**config.mk**
```make
export PLATFORM = asap7
export DESIGN_NAME = projectile_cat_ctl
export DESIGN_NICKNAME = d
export VERILOG_FILES = /design/src/rtl/vga_pkg.sv /design/src/rtl/projectile_cat_ctl.sv
export SDC_FILE = /design/constraint.sdc
export NUM_CORES = 1
export LEC_CHECK = 0
export ABC_AREA = 1
export BUFFER_PORTS_ARGS = -buffer_cell BUFx4_ASAP7_75t_R
export CORE_MARGIN = 3
export CORE_UTILIZATION = 40
export CORNER = TC
export CTS_BUF_LIST = BUFx8_ASAP7_75t_R BUFx16f_ASAP7_75t_R
export CTS_CLUSTER_SIZE = 10
export DETAILED_ROUTE_END_ITERATION = 10
export GPL_TIMING_DRIVEN = 0
export PLACE_DENSITY = 0.68
export RECOVER_POWER = 50
export SYNTH_ARGS = -nofsm -noshare
export SYNTH_HDL_FRONTEND = slang
export SYNTH_SLANG_ARGS = --single-unit
export TNS_END_PERCENT = 50
```
**constraint.sdc**
```tcl
# times in ps, capacitances in fF
create_clock -name clk -period 406 [get_ports clk]
set_input_delay 40.6 -clock clk [delete_from_list [all_inputs] [get_ports clk]]
set_output_delay 40.6 -clock clk [all_outputs]
set_load 5 [all_outputs]
```
**src/rtl/vga_pkg.sv**
```systemverilog
// Shared VGA pipeline constants and projectile stage types.
package vga_pkg;

    localparam int HOR_PIXELS = 800;
    localparam int VER_PIXELS = 600;
    localparam int FRAC       = 4;

    typedef enum logic [1:0] {
        IDLE   = 2'd0,
        FLY    = 2'd1,
        LANDED = 2'd2
    } proj_state_t;

endpackage

```
**src/rtl/projectile_cat_ctl.sv**
```systemverilog
// Ballistic trajectory controller for the cat's projectile: launch, per-frame
// integration, landing hold and off-screen detection.
module projectile_cat_ctl #(
    parameter int START_X     = 40,
    parameter int START_Y     = 100,
    parameter int GROUND_Y    = 20,
    parameter int GRAVITY     = 8,
    parameter int FRAC        = vga_pkg::FRAC,
    parameter int DIAMETER    = 30,
    parameter int HOLD_FRAMES = 30
) (
    input  logic        clk,
    input  logic        rst,
    input  logic        frame_tick,
    input  logic        throw_start,
    input  logic [6:0]  power,
    output logic        enable,
    output logic [11:0] x_pos,
    output logic [11:0] y_pos,
    output logic        busy,
    output logic        done,
    output logic        miss
);
    import vga_pkg::*;

    localparam int PW = 12 + FRAC;
    localparam int AW = PW + 2;
    localparam int HW = (HOLD_FRAMES > 2) ? $clog2(HOLD_FRAMES) : 1;

    localparam logic signed [AW-1:0] X_LIMIT_C = signed'(AW'((HOR_PIXELS + DIAMETER) << FRAC));
    localparam logic signed [AW-1:0] GROUND_C  = signed'(AW'(GROUND_Y << FRAC));
    localparam logic [PW-1:0]        START_PX  = PW'(START_X << FRAC);
    localparam logic [PW-1:0]        START_PY  = PW'(START_Y << FRAC);
    localparam logic [PW-1:0]        GROUND_PY = PW'(GROUND_Y << FRAC);
    localparam logic [HW-1:0]        HOLD_LAST = HW'(HOLD_FRAMES - 1);
    localparam logic [11:0]          GRAV_C    = 12'(GRAVITY);

    proj_state_t        state_r;
    logic [PW-1:0]      px_r;
    logic [PW-1:0]      py_r;
    logic [9:0]         vx_r;
    logic signed [11:0] vy_r;
    logic [HW-1:0]      hold_cnt_r;
    logic               enable_r;
    logic               busy_r;
    logic               done_r;
    logic               miss_r;

    logic [9:0]         v0_s;
    logic signed [AW-1:0] nx_s;
    logic signed [AW-1:0] ny_s;
    logic [PW-1:0]      ny_sat_s;

    // Candidate next position from the current velocity, with upward saturation
    always_comb begin
        v0_s = {1'b0, power, 2'b00};
        nx_s = $signed({2'b00, px_r}) + $signed({{(AW-10){1'b0}}, vx_r});
        ny_s = $signed({2'b00, py_r}) + $signed({{(AW-12){vy_r[11]}}, vy_r});
        if (ny_s[AW-1:PW] != 2'b00) begin
            ny_sat_s = {PW{1'b1}};
        end else begin
            ny_sat_s = ny_s[PW-1:0];
        end
    end

    // Throw state machine; all outputs are registered here
    always_ff @(posedge clk) begin
        if (rst) begin
            state_r    <= IDLE;
            px_r       <= '0;
            py_r       <= '0;
            vx_r       <= 10'd0;
            vy_r       <= 12'sd0;
            hold_cnt_r <= '0;
            enable_r   <= 1'b0;
            busy_r     <= 1'b0;
            done_r     <= 1'b0;
            miss_r     <= 1'b0;
        end else begin
            done_r <= 1'b0;
            case (state_r)
                IDLE: begin
                    if (throw_start) begin
                        px_r     <= START_PX;
                        py_r     <= START_PY;
                        vx_r     <= v0_s;
                        vy_r     <= $signed({2'b00, v0_s});
                        miss_r   <= 1'b0;
                        enable_r <= 1'b1;
                        busy_r   <= 1'b1;
                        state_r  <= FLY;
                    end
                end
                FLY: begin
                    if (frame_tick) begin
                        // Leaving the screen wins over landing on the same frame
                        if (nx_s >= X_LIMIT_C) begin
                            state_r  <= IDLE;
                            enable_r <= 1'b0;
                            busy_r   <= 1'b0;
                            done_r   <= 1'b1;
                            miss_r   <= 1'b1;
                        end else if (ny_s <= GROUND_C) begin
                            px_r       <= nx_s[PW-1:0];
                            py_r       <= GROUND_PY;
                            hold_cnt_r <= '0;
                            state_r    <= LANDED;
                        end else begin
                            px_r <= nx_s[PW-1:0];
                            py_r <= ny_sat_s;
                            vy_r <= vy_r - $signed(GRAV_C);
                        end
                    end
                end
                LANDED: begin
                    if (frame_tick) begin
                        if (hold_cnt_r == HOLD_LAST) begin
                            state_r  <= IDLE;
                            enable_r <= 1'b0;
                            busy_r   <= 1'b0;
                            done_r   <= 1'b1;
                        end else begin
                            hold_cnt_r <= hold_cnt_r + HW'(1);
                        end
                    end
                end
                default: begin
                    state_r  <= IDLE;
                    enable_r <= 1'b0;
                    busy_r   <= 1'b0;
                end
            endcase
        end
    end

    assign enable = enable_r;
    assign busy   = busy_r;
    assign done   = done_r;
    assign miss   = miss_r;
    assign x_pos  = px_r[FRAC+11:FRAC];
    assign y_pos  = py_r[FRAC+11:FRAC];

endmodule

```
==> run_results.csv, run 1 <==
group,metric,value,unit
setup_path,critical_path.slowest_cell,"DFFHQNx1",
setup_path,ff2ff_path_depth,16,
outcome,status,"finished, violations left",
yosys,yosys-top-cells-area,"DFFHQNx1 (22%), AOI21x1 (10%), NAND2x1 (9.7%)",
placement,io_buffers,37,
layout,syn2layout_area_growth,22.2,%
hold_path,hold_depth,2,
sta,setup_violations,1,
setup_path,startpoint_type,"register",
setup_path,path_cells,"BUFx6f, XOR2x2, INVx2, OR3x1, NOR2x1, NOR2x1, OAI21x1, NAND2x2, NAND2x2, NOR2x1, AOI21x1, BUFx6f, NAND2x2, BUFx6f, NAND3x1, AOI21x1",
clocking,insertion_delay,53,ps
clocking,path_clk_slew,14,ps
layout,fin_nets,796,
sta,slew_viol_final,0,
sta,layout_setup_ws,-1.57,ps
route,wl_m3,834,µm
clocking,cts_tree,"built",
yosys,ys_ff_latch,57,
route,detail_route.wl_per_cell,1.86,µm
setup_path,critical_path_class,"register to register",
route,route.m4.wl,160,µm
setup_path,cpPeakStageDelay,58,ps
route,vias,5811,
yosys,ys_warn_count,1,
floorplan,io_pins,39,
floorplan,num_rows,50,
floorplan,die_x,19.8,µm
clocking,clock_path_buffers,2,
outcome,violations,"setup timing",
route,drc_errors,0,
power,peakVddDrop,0.00348,V
yosys,ys_seq_area_share,21.8,%
route,routed_via_density,6.54,
route,first_iter_violations,45,
sta,max-slew-margin-rel,73.4,%
hold_path,min_path_type,"input pin to register",
layout,drive_gt1_share,34.3,%
yosys,netlist_instances,671,
placement,hpwl,1290,µm
run,max-cap-violations,0,
yosys,syn_area,76.3,µm²
route,firstDrtPassIters,3,
setup_path,critPathCaptureType,"register",
power,p_leak,90.2,nW
setup_path,path_max_fanout,7,
sta,fmax,2450,MHz
setup_path,r2r_slack,-2,ps
grt,grt_overflow,0,
floorplan,dieArea,393,µm²
placement,pre_cts_slack,-43.7,ps
layout,final_common_cell,"INVx1",
clocking,numCtsBuffers,9,
sta,hold_viol_final,0,
setup_path,path_depth,16,
setup_path,crit_family,"simple AND/OR/NAND/NOR gates",
yosys,netlist.area_leader.share,21.8,%
floorplan,initial_utilization,41.1,%
grt,grt_pass1_vias,5470,
grt,grt_usage,5.09,%
layout,diodes,0,
floorplan,die_h,19.8,µm
grt,grt_pass1_wl,2610,µm
power,powerDensity,11000,nW/µm²
route,top_layer,"M5",
route,drt-total-wl,1660,µm
grt,grt_start_max_net_pins,12,
yosys,syn_nets,683,
route,antenna_left,0,
sta,fin_skew,3.07,ps
setup_path,critPathBufInv,4,
route,wl_m2,618,µm
yosys,yosysTopAreaCell,"DFFHQNx1",
setup_path,required,451,ps
clocking,root_buffer,"BUFx8",
placement,gp_congestion,0.550,
layout,mostFrequentLayoutCells,"INVx1 (91), NAND2x1 (81), NOR2x1 (72), AOI21x1 (67), BUFx3 (61)",
clocking,cts_sinks,57,
clocking,htreeDepth,3,
yosys,avgSynthCellArea,0.114,µm²
sta,tightest_slew,85.2,ps
floorplan,fp.coreArea,186,µm²
sta,finalCritPeriodShare,100,%
setup_path,crit_arrival,452,ps
sta,holdWs,17.5,ps
sta,grt_setup_unrepaired,"true",
yosys,synth_cell_types,30,
sta,min_period,408,ps
layer usage:
layer,global-route usage [%],vias to the layer above
M3,10.7,269
M1,-,2340
M4,1.63,36
M5,1.20,0
M7,0,-
M2,11.0,3166
M6,0,0
cells in the mapped netlist:
cell and n:
NOR2x1 73, INVx2 4, AOI221x1 1, NOR2x2 2
OA22x2 1, AND2x2 13, XNOR2x2 13, AOI22x1 1
AOI211x1 2, NAND3x1 28, AOI21x1 67, NAND3x2 1
FAx1 1, BUFx2 42, OAI21x1 60, INVx1 95
NAND2x2 3, DFFHQNx1 57, OR3x1 6, BUFx6f 2
XOR2x2 32, NOR3x1 4, AO21x1 38, NAND2x1 85
BUFx3 5, AND3x1 13, AND4x1 1, BUFx4f 3
OA21x2 14, OA211x2 4
worst reg2reg max path, stage delays in order (launching register included):
cell,delay [ps]
DFFHQNx1,58
BUFx6f,27
XOR2x2,48
INVx2,14
OR3x1,41
NOR2x1,18
NOR2x1,14
OAI21x1,21
NAND2x2,16
NAND2x2,19
NOR2x1,18
AOI21x1,17
BUFx6f,24
NAND2x2,14
BUFx6f,24
NAND3x1,15
AOI21x1,13
final timing paths:
check | startpoint | to
min reg2reg | hold_cnt_r[4] | hold_cnt_r[4]
max | vy_r[11] | hold_cnt_r[1]
max reg2reg | vy_r[11] | hold_cnt_r[1]
min | frame_tick | done
state kept, by name, summed over array words and instances, names as in the netlist:
name,flops
vy_r,10
hold_cnt_r,5
py_r,16
state_r,2
miss,1
px_r,14
vx_r,7
done,1
busy,1
final cells by class:
| cell class | instances | area [µm²] |
|---|---|---|
| plain buffers | 52 | 4.87 |
| fillers | 912 | 92.6 |
| repair buffers | 101 | 9.96 |
| well taps | 100 | 2.92 |
| flip-flops and latches | 57 | 16.7 |
| clock inverters | 4 | 0.248 |
| clock buffers | 12 | 2.39 |
| inverters | 99 | 4.48 |
| multi-input cells | 464 | 51.7 |
kinds of logic (layout without fill, tap and decap cells):
logic type,count (synthesis),after routing,synth area share (%)
xor+xnor,45,45,9.46
fa+ha+maj,1,1,0.267
simple gates,229,230,30.0
flops,57,57,21.8
buf+inv,151,268,11.2
compound gates,188,188,27.4
repair_timing:
item                       in CTS  in global routing
cloned                          1                  1
pin swaps                      25                 45
hold buffers                    0                  0
setup endpoints to repair      43                 45
setup buffers                  43                 20
gates resized for setup        16                 21
power breakdown:
| part | internal (mW) | leakage, nW | switching [mW] |
|---|---|---|---|
| registers | 0.207 | 12.9 | 0.0229 |
| logic | 0.267 | 73.6 | 0.338 |
| clock network | 0.119 | 3.64 | 0.0688 |
| total | 0.593 | 90.2 | 0.430 |
through the flow:
stage	instance area [µm²]	TNS (ps)	util (%)	total power, mW	cells
5_1_grt	93.3	-343	50.2	1.06	889
4_1_cts	90.7	0	48.8	0.990	868
3_3_place_gp	83.1	-1272	44.7	0.746	808
3_5_place_dp	83.1	-1420	44.7	0.751	808
6_report	93.3	-1.57	50.2	1.02	889
2_1_floorplan	76.4	-25.9	-	0.682	671
No activity file was read; power rests on OpenSTA's default activity.
==> run 2: changes to the inputs <==
--- a/config.mk
+++ b/config.mk
@@ -10,7 +10,7 @@
 export CORE_MARGIN = 3
 export CORE_UTILIZATION = 40
 export CORNER = TC
-export CTS_BUF_LIST = BUFx8_ASAP7_75t_R BUFx16f_ASAP7_75t_R
+export CTS_BUF_LIST = BUFx8_ASAP7_75t_R
 export CTS_CLUSTER_SIZE = 10
 export DETAILED_ROUTE_END_ITERATION = 10
 export GPL_TIMING_DRIVEN = 0
==> run_results.csv, run 2 (synthesis gave the netlist of run 1 again) <==
group,metric,value,unit
outcome,status,"finished, violations left",
outcome,violations,"setup timing",
power,sw_frac_of_total,43.3,%
placement,io_buffers,37,
layout,post-route-cell-area,92.9,µm²
setup_path,rr_startpoint,"vy_r[11]",
setup_path,crit_arrival,451,ps
setup_path,ff2ff_path_depth,16,
route,antenna_left,0,
sta,layout_setup_ws,-0.313,ps
power,p_sw,431,µW
sta,fmax,2460,MHz
sta,hold_viol_final,0,
sta,tightest_slew,85.0,ps
floorplan,initial_utilization,41.1,%
layout,reg_top3,"py_r x16, px_r x14, vy_r x10",
setup_path,reg2reg_to,"hold_cnt_r[1]",
power,pwr-share-comb,61.1,%
layout,final_common_cell,"INVx1",
floorplan,fp.coreArea,186,µm²
route,routed_via_density,6.51,
layout,mostFrequentLayoutCells,"INVx1 (92), NAND2x1 (80), NOR2x1 (73), AOI21x1 (67), BUFx3 (65)",
hold_path,min-delay-start,"frame_tick",
route,detail_route.wl_per_cell,1.86,µm
floorplan,num_rows,50,
sta,slew_viol_final,0,
sta,grt_setup_unrepaired,"true",
run,max-cap-violations,0,
layout,diodes,0,
setup_path,r2r_slack,-0.3,ps
setup_path,critical_path.slowest_cell,"DFFHQNx1",
floorplan,die_h,19.8,µm
grt,grt_pass1_wl,2610,µm
route,vias,5800,
floorplan,io_pins,39,
clocking,hold_buffers,0,
setup_path,path_cells,"BUFx6f, XOR2x2, INVx2, OR3x1, NOR2x1, NOR2x1, OAI21x1, NAND2x2, NAND2x2, NOR2x1, AOI21x1, BUFx6f, NAND2x2, BUFx6f, NAND3x1, AOI21x1",
setup_path,critical_path_class,"register to register",
layout,largest_reg_flops,16,
clocking,htreeDepth,3,
clocking,clock_path_buffers,2,
layout,syn2layout_area_growth,21.7,%
power,internal_power,565,µW
sta,finalCritPeriodShare,100,%
sta,fin_skew,3.28,ps
placement,dpl-instance-area,83.1,µm²
placement,hpwl,1290,µm
setup_path,critPathCaptureType,"register",
setup_path,required,451,ps
clocking,path_clk_slew,14,ps
hold_path,hold_depth,2,
route,route.m4.wl,153,µm
route,wl_m2,631,µm
grt,grt_usage,5.12,%
layout,multi_input_area,51.7,µm²
layout,drive_gt1_share,34.4,%
clocking,cts_tree,"built",
layout,fin_nets,798,
sta,max-slew-margin-rel,73.5,%
route,first_iter_violations,48,
sta,min_period,406,ps
power,powerDensity,10700,nW/µm²
layout,regArea,16.7,µm²
power,p_leak,89.3,nW
clocking,insertion_delay,53,ps
route,wl_m3,835,µm
layout,largest-register,"py_r",
clocking,cts_sinks,57,
route,firstDrtPassIters,3,
setup_path,path_max_fanout,7,
layout,n_fill_cell,917,
setup_path,cpPeakStageDelay,58,ps
sta,setup_violations,1,
setup_path,startpoint_type,"register",
grt,grt_pass1_vias,5455,
hold_path,min_to,"done",
floorplan,dieArea,393,µm²
placement,gp_congestion,0.550,
power,p_clk_share,15.8,%
clocking,numCtsBuffers,9,
floorplan,die_x,19.8,µm
route,drc_errors,0,
grt,grt_overflow,0,
clocking,root_buffer,"BUFx8",
grt,grt_start_max_net_pins,12,
hold_path,min_path_type,"input pin to register",
route,drt-total-wl,1660,µm
sta,tns,-0.313,ps
power,seq_power_share,23.1,%
power,peakVddDrop,0.00339,V
[run 2: cell types whose count changed in the layout (fill, tap and decap cells not counted), sizes merged]
cell	change
INV	+2
[run 2: critical path, delay by kind of cell, from the launching register on]
| kind | cells | cell delay (ps) |
|---|---|---|
| compound gates | 3 | 51 |
| xor+xnor | 1 | 47 |
| simple gates | 8 | 150 |
| buf+inv | 4 | 88 |
| flops | 1 | 58 |
[run 2: how the worst max path moves through the flow]
stage / from / endpoint / slack [ps] / cells past startpoint
floorplan: vy_r[11] / py_r[0] / -10 / 14
global placement: px_r[8] / py_r[8] / -39 / 12
detailed placement: px_r[8] / py_r[8] / -44 / 12
CTS: px_r[2] / py_r[1] / 2 / 16
global route: px_r[6] / hold_cnt_r[1] / -14 / 14
finish: vy_r[11] / hold_cnt_r[1] / -0.3 / 16
[run 2: what timing repair did]
action / in CTS / in global routing
gates cloned: 1 / 0
endpoints found under the hold margin: 0 / 0
setup buffers: 44 / 22
pin swaps: 25 / 45
resized for setup: 16 / 16
endpoints found under the setup margin: 43 / 45
[run 2: cell type report]
type | count | share of cell area, %
Buffer | 52 | 5.24
Clock buffer | 10 | 1.88
Clock inverter | 6 | 0.455
Inverter | 99 | 4.80
Multi-Input combinational cell | 464 | 55.7
Sequential cell | 57 | 18.0
Tap cell | 100 | 3.14
Timing Repair Buffer | 103 | 10.8
[run 2: power by group through the flow]
stage               clock network, mW  logic, mW  registers [mW]
global route                    0.164      0.634           0.232
floorplan                           0      0.449           0.233
CTS                             0.158      0.574           0.230
global placement                    0      0.511           0.236
finish                          0.158      0.609           0.230
detailed placement                  0      0.515           0.237
[run 2: per-layer routing]
metal	global-route usage (%)	vias up	share of wire, %
M7	0	-	0
M6	0	0	0
M5	1.17	0	2.4
M4	1.63	32	9.2
M3	10.8	247	50
M2	11.1	3177	38
M1	-	2344	-
[run 2: through the flow]
| step | cells | hold slack, ps | total power [mW] | utilization [%] | setup WS (ps) |
|---|---|---|---|---|---|
| final | 891 | 17.2 | 0.997 | 50.0 | -0.313 |
| after global routing | 891 | 14.8 | 1.03 | 50.0 | -13.9 |
| after CTS | 869 | 15.5 | 0.962 | 48.6 | 1.69 |
| after detailed placement | 808 | 56.7 | 0.751 | 44.7 | -43.7 |
| after global placement | 808 | 55.8 | 0.746 | 44.7 | -38.9 |
| after floorplan | 671 | 43.4 | 0.682 | - | -10.3 |
==> run 3: changes to the inputs <==
--- a/config.mk
+++ b/config.mk
@@ -6,7 +6,7 @@
 export NUM_CORES = 1
 export LEC_CHECK = 0
 export ABC_AREA = 1
-export BUFFER_PORTS_ARGS = -buffer_cell BUFx4_ASAP7_75t_R
+export BUFFER_PORTS_ARGS = -buffer_cell BUFx2_ASAP7_75t_R
 export CORE_MARGIN = 3
 export CORE_UTILIZATION = 40
 export CORNER = TC
==> run_results.csv, run 3 (synthesis gave the netlist of run 1 again) <==
group,metric,value,unit
route,drt-total-wl,1650,µm
route,vias,5709,
route,detail_route.wl_per_cell,1.84,µm
setup_path,crit_arrival,446,ps
layout,reg_top3,"py_r x16, px_r x14, vy_r x10",
layout,fin_util,49.8,%
layout,fin_nets,803,
clocking,cts_tree,"built",
layout,n_fill_cell,988,
outcome,status,"finished, violations left",
floorplan,initial_utilization,41.1,%
power,peakVddDrop,0.00316,V
power,powerDensity,10800,nW/µm²
power,p_leak,87.5,nW
sta,setup_violations,1,
placement,io_buffers,37,
clocking,numCtsBuffers,9,
grt,grt_usage,4.91,%
route,first_iter_violations,70,
grt,grt_pass1_vias,5129,
route,antenna_left,0,
power,seq_power_share,22.9,%
sta,tightest_slew,99.7,ps
placement,placedCellCount,808,
route,drc_errors,0,
clocking,cts_sinks,57,
setup_path,critical_path_class,"register to register",
clocking,insertion_delay,53,ps
placement,gp_congestion,0.546,
sta,fmax,2460,MHz
setup_path,path_max_fanout,7,
outcome,violations,"setup timing",
route,firstDrtPassIters,4,
layout,largest-register,"py_r",
clocking,hold_buffers,0,
floorplan,io_pins,39,
route,routed_via_density,6.38,
grt,grt_pass1_wl,2500,µm
floorplan,dieArea,393,µm²
sta,min_period,406,ps
grt,grt_start_max_net_pins,12,
clocking,root_buffer,"BUFx8",
sta,finalCritPeriodShare,100,%
floorplan,fp.coreArea,186,µm²
floorplan,die_x,19.8,µm
layout,final_cells,895,
layout,drive_gt1_share,35.0,%
floorplan,die_h,19.8,µm
setup_path,startpoint_type,"register",
layout,syn2layout_area_growth,21.3,%
run,max-cap-violations,0,
power,internal_power,573,µW
layout,largest_reg_flops,16,
layout,mostFrequentLayoutCells,"INVx1 (90), NAND2x1 (79), NOR2x1 (73), BUFx2 (73), BUFx3 (69)",
sta,max-slew-margin-rel,68.8,%
floorplan,num_rows,50,
sta,fin_skew,2.84,ps
sta,hold_viol_final,0,
clocking,htreeDepth,3,
clocking,clock_path_buffers,2,
power,sw_frac_of_total,42.8,%
layout,diodes,0,
sta,layout_setup_ws,-0.162,ps
sta,slew_viol_final,0,
placement,hpwl,1240,µm
setup_path,critPathCaptureType,"register",
power,p_clk_share,15.9,%
grt,grt_overflow,0,
layout,final_common_cell,"INVx1",
placement,pre_cts_slack,-43.9,ps
hold_path,min_path_type,"input pin to register",
power,p_sw,429,µW
clocking,path_clk_slew,14,ps
sta,grt_setup_unrepaired,"true",
power,pwr-share-comb,61.2,%
setup_path,required,446,ps
## run 3: cell count changes in the layout (fill, tap and decap cells not counted), moves of 2 or more
cell and change:
INVx3 +2, BUFx3 +4, BUFx2 +37, INVx1 -2, INVx4 -2, BUFx4 -37
## run 3: worst max-delay path, cell delays in order (launching register included)
cell and delay, ps:
DFFHQNx1 71, XOR2x2 39, NAND2x1 14, NOR2x1 16, NAND2x1 21, AOI21x1 24
NAND2x1 26, XOR2x2 36, INVx2 10, NAND2x1 10, AOI21x1 17, OAI21x1 17
BUFx6f 32, BUFx3 24, AO21x1 23, NOR2x1 10
## run 3: final timing paths
check	cells past startpoint	to	slack, ps	startpoint
setup / recovery	15	py_r[13]	-0.2	px_r[6]
hold / removal	2	done	12	frame_tick
setup reg to reg	15	py_r[13]	-0.2	px_r[6]
hold reg to reg	2	px_r[14]	69	px_r[14]
## run 3: layer usage
metal	share of wire, %	GRT usage, %	routed length, µm	vias to the layer above
M5	2.9	1.37	47	0
M1	-	-	-	2354
M4	9.1	1.55	149	39
M2	40	11.1	654	3065
M6	0	0	0	0
M3	48	9.78	795	251
M7	0	0	0	-
## run 3: power by group through the flow
stage | logic (mW) | registers, mW | clock network (mW)
2_1_floorplan | 0.449 | 0.233 | 0
3_3_place_gp | 0.505 | 0.236 | 0
3_5_place_dp | 0.506 | 0.237 | 0
4_1_cts | 0.559 | 0.230 | 0.160
5_1_grt | 0.637 | 0.231 | 0.166
6_report | 0.613 | 0.229 | 0.160
## run 3: through the flow
step | hold slack (ps) | power (mW) | area (µm²) | TNS, ps
final | 11.9 | 1.00 | 92.6 | -0.162
after global placement | 56.5 | 0.741 | 82.0 | -1361
after CTS | 11.2 | 0.948 | 88.4 | 0
after global routing | 11.6 | 1.03 | 92.6 | -372
after floorplan | 43.4 | 0.682 | 76.4 | -25.9
after detailed placement | 56.9 | 0.743 | 82.0 | -1440
## run 3: area by class of cell
cell class                      count  area (µm²)  area share, %
Tap cell                          100        2.92           3.15
Timing Repair Buffer              107        9.39           10.1
Multi-Input combinational cell    465        52.1           56.3
Inverter                           99        4.49           4.85
Clock buffer                       11        1.92           2.08
Clock inverter                      4       0.233          0.252
Buffer                             52        4.88           5.27
Sequential cell                    57        16.7           18.0
## run 3: repair_timing
| item | in CTS | in global routing |
|---|---|---|
| setup endpoints to repair | 43 | 43 |
| pin swaps | 22 | 36 |
| setup buffers | 36 | 33 |
| cloned | 1 | 2 |
| resized for setup | 16 | 24 |
